$ cat src/rtl/integral_window_deserializer_if.sv
// Bus bundle between the integral-image FIFO, the window deserializer and the classifier.
// o_window_sum exists only when WINDOW_SUM_EN is defined.
interface integral_window_deserializer_if #(
    parameter int unsigned DATA_WIDTH = 8,
    parameter int unsigned ADDR_WIDTH = 10,
    parameter int unsigned WIN_WIDTH  = 3,
    parameter int unsigned WIN_HEIGHT = 3
);
    localparam int unsigned N     = WIN_WIDTH * WIN_HEIGHT;
    localparam int unsigned WIN_W = DATA_WIDTH * N;
`ifdef WINDOW_SUM_EN
    localparam int unsigned SUM_W = DATA_WIDTH + $clog2(N);
`endif

    logic [DATA_WIDTH-1:0] i_fifo_q;
    logic [ADDR_WIDTH-1:0] i_fifo_usedw;
    logic                  i_fifo_empty;
    logic                  o_fifo_rdreq;
    logic [WIN_W-1:0]      o_window;
    logic                  o_window_valid;
    logic                  i_window_ready;
    logic                  o_underflow;
`ifdef WINDOW_SUM_EN
    logic [SUM_W-1:0]      o_window_sum;
`endif

    // Deserializer side
    modport master (
        input  i_fifo_q,
        input  i_fifo_usedw,
        input  i_fifo_empty,
        input  i_window_ready,
        output o_fifo_rdreq,
        output o_window,
        output o_window_valid,
        output o_underflow
`ifdef WINDOW_SUM_EN
        ,
        output o_window_sum
`endif
    );

    // FIFO / classifier side
    modport slave (
        output i_fifo_q,
        output i_fifo_usedw,
        output i_fifo_empty,
        output i_window_ready,
        input  o_fifo_rdreq,
        input  o_window,
        input  o_window_valid,
        input  o_underflow
`ifdef WINDOW_SUM_EN
        ,
        input  o_window_sum
`endif
    );
endinterface

$ cat src/rtl/integral_window_deserializer.sv
// Drains one full integral-image window from the FIFO in a single burst and presents it in parallel.
// Optional WINDOW_SUM_EN adds a running sum of the captured window elements.
module integral_window_deserializer #(
    parameter int unsigned DATA_WIDTH = 8,
    parameter int unsigned ADDR_WIDTH = 10,
    parameter int unsigned WIN_WIDTH  = 3,
    parameter int unsigned WIN_HEIGHT = 3
) (
    input  logic                           clk_fpga,
    input  logic                           reset_fpga,
    integral_window_deserializer_if.master bus
);
    localparam int unsigned N     = WIN_WIDTH * WIN_HEIGHT;
    localparam int unsigned CNT_W = $clog2(N);
    localparam int unsigned WIN_W = DATA_WIDTH * N;
    localparam logic [ADDR_WIDTH-1:0] N_LEVEL  = ADDR_WIDTH'(N);
    localparam logic [CNT_W-1:0]      LAST_IDX = CNT_W'(N - 1);
`ifdef WINDOW_SUM_EN
    localparam int unsigned SUM_W = DATA_WIDTH + CNT_W;
`endif

    typedef enum logic [1:0] {
        IDLE  = 2'd0,
        READ  = 2'd1,
        DRAIN = 2'd2,
        HOLD  = 2'd3
    } state_t;

    state_t           state;
    logic [CNT_W-1:0] rd_cnt;
    logic [CNT_W-1:0] cap_idx;
    logic             rd_pend;
    logic             rdreq;
    logic             window_valid;
    logic             underflow;
    logic [WIN_W-1:0] window;
`ifdef WINDOW_SUM_EN
    logic [SUM_W-1:0] window_sum;
`endif

    always_ff @(posedge clk_fpga) begin
        if (reset_fpga) begin
            state        <= IDLE;
            rd_cnt       <= '0;
            cap_idx      <= '0;
            rd_pend      <= 1'b0;
            rdreq        <= 1'b0;
            window_valid <= 1'b0;
            underflow    <= 1'b0;
            window       <= '0;
`ifdef WINDOW_SUM_EN
            window_sum   <= '0;
`endif
        end else begin
            // FIFO data lags the request by one cycle
            rd_pend <= rdreq;

            if (rdreq && bus.i_fifo_empty) begin
                underflow <= 1'b1;
            end

            if (rd_pend) begin
                for (int unsigned i = 0; i < N; i++) begin
                    if (cap_idx == CNT_W'(i)) begin
                        window[i*DATA_WIDTH +: DATA_WIDTH] <= bus.i_fifo_q;
                    end
                end
                cap_idx <= (cap_idx == LAST_IDX) ? '0 : cap_idx + CNT_W'(1);
`ifdef WINDOW_SUM_EN
                // First capture of a window restarts the accumulator
                if (cap_idx == '0) begin
                    window_sum <= SUM_W'(bus.i_fifo_q);
                end else begin
                    window_sum <= window_sum + SUM_W'(bus.i_fifo_q);
                end
`endif
            end

            case (state)
                IDLE: begin
                    if (bus.i_fifo_usedw >= N_LEVEL) begin
                        state  <= READ;
                        rdreq  <= 1'b1;
                        rd_cnt <= '0;
                    end
                end
                READ: begin
                    if (rd_cnt == LAST_IDX) begin
                        rdreq <= 1'b0;
                        state <= DRAIN;
                    end else begin
                        rd_cnt <= rd_cnt + CNT_W'(1);
                    end
                end
                DRAIN: begin
                    window_valid <= 1'b1;
                    state        <= HOLD;
                end
                HOLD: begin
                    if (window_valid && bus.i_window_ready) begin
                        window_valid <= 1'b0;
                        state        <= IDLE;
                    end
                end
                default: state <= IDLE;
            endcase
        end
    end

    assign bus.o_fifo_rdreq   = rdreq;
    assign bus.o_window       = window;
    assign bus.o_window_valid = window_valid;
    assign bus.o_underflow    = underflow;
`ifdef WINDOW_SUM_EN
    assign bus.o_window_sum   = window_sum;
`endif

endmodule
$ cat src/flat_wrapper.sv
// flat-port wrapper written by rule: the top's interface ports become plain ports
module integral_window_deserializer_flat 
#(
    parameter int unsigned DATA_WIDTH = 8,
    parameter int unsigned ADDR_WIDTH = 10,
    parameter int unsigned WIN_WIDTH  = 3,
    parameter int unsigned WIN_HEIGHT = 3
)
  (clk_fpga, reset_fpga, bus_i_fifo_q, bus_i_fifo_usedw, bus_i_fifo_empty, bus_i_window_ready, bus_o_fifo_rdreq, bus_o_window, bus_o_window_valid, bus_o_underflow);
  integral_window_deserializer_if #(.DATA_WIDTH(DATA_WIDTH), .ADDR_WIDTH(ADDR_WIDTH), .WIN_WIDTH(WIN_WIDTH), .WIN_HEIGHT(WIN_HEIGHT)) bus_i ();
  input  logic clk_fpga;
  input  logic reset_fpga;
  input wire logic [$bits(bus_i.i_fifo_q)-1:0] bus_i_fifo_q;
  input wire logic [$bits(bus_i.i_fifo_usedw)-1:0] bus_i_fifo_usedw;
  input wire logic [$bits(bus_i.i_fifo_empty)-1:0] bus_i_fifo_empty;
  input wire logic [$bits(bus_i.i_window_ready)-1:0] bus_i_window_ready;
  output wire logic [$bits(bus_i.o_fifo_rdreq)-1:0] bus_o_fifo_rdreq;
  output wire logic [$bits(bus_i.o_window)-1:0] bus_o_window;
  output wire logic [$bits(bus_i.o_window_valid)-1:0] bus_o_window_valid;
  output wire logic [$bits(bus_i.o_underflow)-1:0] bus_o_underflow;
  assign bus_i.i_fifo_q = bus_i_fifo_q;
  assign bus_i.i_fifo_usedw = bus_i_fifo_usedw;
  assign bus_i.i_fifo_empty = bus_i_fifo_empty;
  assign bus_i.i_window_ready = bus_i_window_ready;
  assign bus_o_fifo_rdreq = bus_i.o_fifo_rdreq;
  assign bus_o_window = bus_i.o_window;
  assign bus_o_window_valid = bus_i.o_window_valid;
  assign bus_o_underflow = bus_i.o_underflow;
  integral_window_deserializer #(.DATA_WIDTH(DATA_WIDTH), .ADDR_WIDTH(ADDR_WIDTH), .WIN_WIDTH(WIN_WIDTH), .WIN_HEIGHT(WIN_HEIGHT)) u_core (.clk_fpga(clk_fpga), .reset_fpga(reset_fpga), .bus(bus_i));
endmodule
$ cat config.mk
export PLATFORM = ihp-sg13g2
export DESIGN_NAME = integral_window_deserializer_flat
export DESIGN_NICKNAME = d
export VERILOG_FILES = /design/src/rtl/integral_window_deserializer_if.sv /design/src/rtl/integral_window_deserializer.sv /design/src/flat_wrapper.sv
export SDC_FILE = /design/constraint.sdc
export NUM_CORES = 1
export LEC_CHECK = 0
export BUFFER_PORTS_ARGS = -buffer_cell sg13g2_buf_2
export CAP_MARGIN = 20
export CORE_UTILIZATION = 30
export CTS_CLUSTER_DIAMETER = 200
export DETAILED_ROUTE_END_ITERATION = 16
export PLACE_DENSITY = 0.61
export SLEW_MARGIN = 20
export SYNTH_ARGS = -nofsm -noshare
export SYNTH_HDL_FRONTEND = slang
export SYNTH_SLANG_ARGS = --single-unit
$ cat constraint.sdc
create_clock -name clk_fpga -period 1.4 [get_ports clk_fpga]
set_input_delay 0.14 -clock clk_fpga [delete_from_list [all_inputs] [get_ports clk_fpga]]
set_output_delay 0.14 -clock clk_fpga [all_outputs]
set_load 0.005 [all_outputs]
==> results of run 1 <==
metal layers:
| metal | share of wire | vias up | GRT usage |
|---|---|---|---|
| Metal4 | 0.020 | 0 | 0.001828 |
| Metal2 | 0.53 | 1504 | 0.1573 |
| Metal1 | - | 1785 | - |
| Metal3 | 0.45 | 45 | 0.09716 |
| Metal5 | 0 | - | 0 |
synth_stat cells (all sizes together):
cell type	n	area [µm²]
nor2b	9	81.65
a21oi	70	635.0
dfrbpq	86	4213
or4	3	43.55
inv	6	32.66
and2	3	27.22
a21o	2	25.40
nand3	7	63.50
nand4	1	10.89
nor3	11	143.3
a221oi	3	43.55
xor2	2	29.03
o21ai	6	54.43
a22oi	3	32.55
buf	32	446.3
nor2	11	79.83
mux2	8	145.2
nand2b	63	577.0
nor4	6	97.98
nand2	76	555.2
tiehi	1	7.258
power by group through the flow:
stage | logic (W) | clock network (W) | registers [W]
final | 0.000177 | 0.00254 | 0.00337
after global routing | 0.000202 | 0.00268 | 0.00337
after CTS | 0.000178 | 0.00258 | 0.00337
after detailed placement | 0.000178 | 0 | 0.00340
after global placement | 0.000175 | 0 | 0.00340
after floorplan | 0.000118 | 0 | 0.00340
worst max path at each step:
stage,cells after the start,slack (ps),endpoint
6_report,4,170,u_core.bus.o_window[67]
3_3_place_gp,6,270,u_core.bus.o_window[33]
5_1_grt,4,80,u_core.bus.o_window[67]
4_1_cts,4,160,u_core.bus.o_window[67]
2_1_floorplan,5,430,u_core.bus.o_window[64]
3_5_place_dp,4,200,u_core.bus.o_window[67]
flip-flops by register name, summed over array words and instances, names as in the netlist:
name and flops:
u_core.bus.o_window 72, u_core.cap_idx 4, u_core.rd_cnt 4, u_core.state 2, u_core.bus.o_fifo_rdreq 1, u_core.bus.o_underflow 1
u_core.bus.o_window_valid 1, u_core.rd_pend 1
placed cells by master (no fill, tap or decap), types with 2 or more instances in the layout:
cell / instances
nor4_1: 3
nor3_2: 6
nand2_1: 75
a21o_1: 2
nand3_1: 7
mux2_1: 8
inv_1: 16
a221oi_1: 3
buf_1: 44
and2_1: 3
o21ai_1: 6
nor4_2: 3
tiehi: 86
nor2_1: 11
nor2b_1: 9
buf_16: 16
buf_4: 2
a21oi_1: 70
buf_2: 97
nor3_1: 5
nand2b_1: 62
dfrbpq_1: 86
or4_1: 3
xor2_1: 2
a22oi_1: 3
area by class of cell:
type                    instances  area, µm²  area share
repair buffers                143       1228      0.1287
inverters                       6      32.66    0.003421
clock inverters                10      54.43    0.005701
flip-flops and latches         86       4213      0.4413
clock buffers                  17      749.3     0.07849
multi-input cells             284       2645      0.2771
tie cells                      86      624.2     0.06537
tightest hold or removal path, stage by stage:
cell and delay [ps]:
buf_2 60, a21oi_1 70, nor2_1 30
kinds of logic after synthesis:
family | after synthesis | share of synthesized area
compound gates | 84 | 0.1077
flops | 86 | 0.5736
xor+xnor | 2 | 0.003953
other cells | 1 | 0.0009882
simple gates | 190 | 0.2288
mux | 8 | 0.01976
buf+inv | 38 | 0.06522
through the flow:
step	instance area, µm²	hold slack (ps)	worst slack [ps]	total power, W	utilization
5_1_grt	9547	22.64	77.47	0.006255	0.3949
3_5_place_dp	8744	276.2	200.1	0.003577	0.3617
6_report	9547	30.09	171.4	0.006088	0.3949
2_1_floorplan	7962	264.9	426.1	0.003513	-
4_1_cts	9547	21.60	164.9	0.006130	0.3949
3_3_place_gp	8744	273.4	265.9	0.003573	0.3617
==> impl_metrics.csv, run 1 <==
group,metric,value,unit
detailed_routing,drc,0,
global_routing,grt_max_degree,17,
power_and_ir_drop,powerDensity,637.7,nW/µm²
setup_path,worstReg2RegEnd,"u_core.bus.o_window[67]",
sta,fanout_violations,1,
clock_tree,clock_tree.root_cell,"buf_8",
sta,finClkSkew,9.568,ps
clock_tree,cts.repair.resized,0,
setup_path,cp_cell_sequence,"nand2b_2 > or4_1 > mux2_1 > nor2b_1",
clock_tree,cts.sinks,86,
global_routing,antenna_found_initial,0,
sta,rsz0062_at_grt,"no",
power_and_ir_drop,power_switching,0.0009422,W
global_routing,overflow,0,
place,hpwl,12.91,mm
clock_tree,htree_levels,4,
setup_path,cp-start-kind,"flop",
synth,syn_inst,409,
clock_tree,clockBufferDepth,2,
synth,ys_seq_area_frac,0.5736,
power_and_ir_drop,pwr-share-comb,0.029,
die,tap_cells,0,
worst_hold_path,hold_path.class,"primary input to flop",
detailed_routing,vias,3334,
clock_tree,cts_buffers,17,
setup_path,cp_top_family,"simple AND/OR/NAND/NOR gates",
sta,post-route-period-util,0.8776,
power_and_ir_drop,swShare,0.1547,
die,coreArea,24180,µm²
detailed_routing,drt-vias-per-instance,5.275,
run_status,status,"finished, violations left",
detailed_routing,drt_first_pass_iters,4,
detailed_routing,wl_metal4,331,µm
place,place_congestion,0.5059,
sta,drv_slew,0,
worst_hold_path,min_to,"u_core.bus.o_underflow",
finish,syn_to_final_growth,29.99,%
detailed_routing,drt_iter0_drc,167,
setup_path,rrSetupSlack,170,ps
finish,layout.cells.non_filler,632,
clock_tree,cts_tree,"built",
synth,yosysWarnings,1,
die,die_x,191.5,µm
clock_tree,postCtsSetupBuffers,0,
synth,ys_types,28,
worst_hold_path,hold_start,"bus_i_fifo_empty",
worst_hold_path,hold_depth,3,
setup_path,slowest_stage,"or4_1",
sta,setup_viol,0,
clock_tree,cts_hold_buffers,0,
setup_path,crit_type,"flop to flop",
place,port_buffers,96,
setup_path,cp.required,1570,ps
detailed_routing,route.metal3.wl,7.375,mm
die,die_area,36660,µm²
power_and_ir_drop,peakVddDrop,35.07,mV
detailed_routing,wire_per_inst,26.11,µm
clock_tree,insertion_delay,300,ps
global_routing,groute.usage.overall,0.06246,
clock_tree,cts.reportedPaths.clkPinSlew,30,ps
finish,drive_gt1_frac,0.2009,
setup_path,cp_slowest_stage_delay,370,ps
setup_path,worstSetupStartpoint,"u_core.cap_idx[0]",
detailed_routing,routed_wl,16.50,mm
sta,fmax,0.8139,GHz
sta,slew_headroom,0.8539,
sta,finalSetupTns,0,ps
power_and_ir_drop,seqPwrFrac,0.553,
global_routing,grt_first_pass_wirelength,24.78,mm
setup_path,cp_max_fo,8,
sta,hold_violations,0,
setup_path,worstReg2RegStart,"u_core.cap_idx[0]",
synth,syn_area_per_cell,17.96,µm²
global_routing,first_global_vias,3435,
synth,syn_area,7345,µm²
die,die_h,191.5,µm
job,cap_viol_max_count,0,
setup_path,reg2reg_depth,4,
die,initial_core_util,0.3038,
detailed_routing,ant_nets,0,
finish,final_nets,646,
power_and_ir_drop,clockPowerShare,0.418,
finish,antenna_cells,0,
setup_path,cp_data_arrival_time,1400,ps
power_and_ir_drop,leakage,955.4,nW
synth,ys_ff_latch,86,
die,rows,41,
finish,fill_cells,1548,
run_status,violations,"max-fanout violations",
power_and_ir_drop,internal_power,0.005145,W
detailed_routing,drt-metal2-wl,8.793,mm
setup_path,path_buf_inv,0,
sta,tightestPinTransition,366.4,ps
die,io_pins,97,
setup_path,worstSetupEndpointType,"flop",
place,dp_cells,605,
sta,min_period,1229,ps
(Power assumes the default switching activity.)
==> inputs of run 2 (changes only) <==
--- a/config.mk
+++ b/config.mk
@@ -7,10 +7,11 @@
 export LEC_CHECK = 0
 export BUFFER_PORTS_ARGS = -buffer_cell sg13g2_buf_2
 export CAP_MARGIN = 20
-export CORE_UTILIZATION = 30
+export CORE_UTILIZATION = 54
+export CTS_BUF_LIST = sg13g2_buf_16
 export CTS_CLUSTER_DIAMETER = 200
 export DETAILED_ROUTE_END_ITERATION = 16
-export PLACE_DENSITY = 0.61
+export PLACE_DENSITY = 0.92
 export SLEW_MARGIN = 20
 export SYNTH_ARGS = -nofsm -noshare
 export SYNTH_HDL_FRONTEND = slang
==> run 2 against run 1 <==
Against the previous run: the flow still finishes with violations (max-fanout violations); sequential share of layout area about the same; first-iteration DRC count up 28%; clock power about the same; core utilization up 33 points; critical endpoint is now u_core.bus.o_window[43].
==> impl_metrics.csv, run 2 (synthesis results as in run 1) <==
group,metric,value,unit
worst_hold_path,hold_path.class,"primary input to flop",
die,initial_core_util,0.5576,
sta,hold_slack,144.0,ps
power_and_ir_drop,peakVddDrop,5.981,mV
setup_path,worstReg2RegStart,"u_core.cap_idx[2]",
sta,tightestPinTransition,404.0,ps
die,io_pins,97,
setup_path,worstSetupEndpointType,"flop",
global_routing,grt_max_degree,17,
die,coreArea,13170,µm²
detailed_routing,ant_nets,0,
setup_path,rrSetupSlack,110,ps
sta,finClkSkew,7.484,ps
detailed_routing,wire_per_inst,25.23,µm
global_routing,grt_first_pass_wirelength,24.81,mm
worst_hold_path,min_to,"u_core.bus.o_underflow",
sta,slew_headroom,0.8389,
place,place_congestion,0.5098,
job,cap_viol_max_count,0,
die,die_area,22990,µm²
sta,finalSetupTns,0,ps
finish,final_cell_mix,"buf_2 (96), dfrbpq_1 (86), tiehi (86), nand2_1 (75), a21oi_1 (70)",
clock_tree,cts.repair.resized,0,
setup_path,worstReg2RegEnd,"u_core.bus.o_window[43]",
finish,antenna_cells,0,
detailed_routing,route.metal3.wl,6.310,mm
worst_hold_path,hold_depth,3,
detailed_routing,drt-metal2-wl,8.845,mm
finish,mostFrequentLayoutCell,"buf_2",
global_routing,overflow,0,
power_and_ir_drop,powerDensity,638.7,nW/µm²
finish,syn_to_final_growth,29.97,%
global_routing,groute.usage.overall,0.09608,
setup_path,cp_data_arrival_time,1360,ps
clock_tree,clockBufferDepth,2,
detailed_routing,vias,3530,
setup_path,cp.required,1480,ps
setup_path,cp_slowest_stage_delay,250,ps
sta,drv_slew,0,
clock_tree,htree_levels,4,
detailed_routing,drt-vias-per-instance,5.603,
setup_path,crit_top_cell,"buf_1",
setup_path,reg2reg_depth,6,
power_and_ir_drop,leakage,294.9,nW
sta,min_period,1286,ps
finish,largest_reg_flops,72,
clock_tree,postCtsSetupBuffers,0,
sta,post-route-period-util,0.9185,
sta,setup_viol,0,
detailed_routing,drc,0,
clock_tree,cts_tree,"built",
clock_tree,insertion_delay,210,ps
sta,hold_violations,0,
setup_path,crit_type,"flop to flop",
setup_path,cp-start-kind,"flop",
run_status,status,"finished, violations left",
finish,final_nets,644,
detailed_routing,drt_iter0_drc,214,
clock_tree,cts.reportedPaths.clkPinSlew,30,ps
clock_tree,cts.sinks,86,
place,port_buffers,96,
clock_tree,clock_tree.root_cell,"buf_16",
global_routing,antenna_found_initial,0,
place,hpwl,11.94,mm
setup_path,cp_cell_sequence,"buf_1 > nand2b_1 > nor3_2 > buf_1 > nand2_1 > a21oi_1",
die,rows,30,
sta,fmax,0.7777,GHz
worst_hold_path,hold_start,"bus_i_fifo_empty",
sta,rsz0062_at_grt,"no",
setup_path,slowest_stage,"dfrbpq_1",
detailed_routing,drt_first_pass_iters,4,
finish,drive_gt1_frac,0.1984,
die,die_x,151.6,µm
run_status,violations,"max-fanout violations",
sta,fanout_violations,1,
detailed_routing,wl_metal4,741,µm
detailed_routing,routed_wl,15.90,mm
clock_tree,cts_buffers,17,
global_routing,first_global_vias,3495,
clock_tree,cts_hold_buffers,0,
setup_path,cp_max_fo,8,
die,die_h,151.6,µm
die,tap_cells,0,
[run 2: cell type report]
cell class	count	area, µm²
Sequential cell	86	4213
Fill cell	550	3627
Multi-Input combinational cell	284	2645
Timing Repair Buffer	141	1205
Clock buffer	17	771.1
Tie cell	86	624.2
Clock inverter	10	54.43
Inverter	6	32.66
[run 2: power by group]
group	switching (W)	total, W	internal (W)
combinational	0.000121	0.000177	0.0000560
sequential	0.0000136	0.00337	0.00336
clock	0.000776	0.00255	0.00177
total	0.000910	0.00610	0.00519
[run 2: worst max path at each step]
| stage | startpoint | end | cells past startpoint |
|---|---|---|---|
| after floorplan | u_core.cap_idx[0] | u_core.bus.o_window[64] | 5 |
| after global placement | u_core.cap_idx[0] | u_core.bus.o_window[70] | 4 |
| after detailed placement | u_core.cap_idx[2] | u_core.bus.o_window[43] | 6 |
| after CTS | u_core.cap_idx[2] | u_core.bus.o_window[43] | 6 |
| after global routing | u_core.cap_idx[2] | u_core.bus.o_window[43] | 6 |
| final | u_core.cap_idx[2] | u_core.bus.o_window[43] | 6 |
[run 2: metrics by stage]
step           instances  setup slack, ps  utilization  instance area (µm²)  power (W)
2_1_floorplan        494            426.1            -                 7962   0.003513
3_3_place_gp         603            308.3       0.6620                 8720   0.003558
3_5_place_dp         603            239.4       0.6620                 8720   0.003565
4_1_cts              630            145.7       0.7247                 9546   0.006110
5_1_grt              630            50.75       0.7247                 9546   0.006236
6_report             630            114.1       0.7247                 9546   0.006097
[run 2: per-layer routing]
metal | global-route usage | share of wire | vias up
Metal5 | 0 | 0 | -
Metal4 | 0 | 0.047 | 0
Metal3 | 0.1304 | 0.40 | 151
Metal2 | 0.2717 | 0.56 | 1608
Metal1 | - | - | 1771
[run 2: worst max-delay path, delay by kind of cell, from the launching register on]
family	cells	cell delay, ps
simple gates	3	460
buf+inv	2	330
flops	1	250
compound gates	1	100
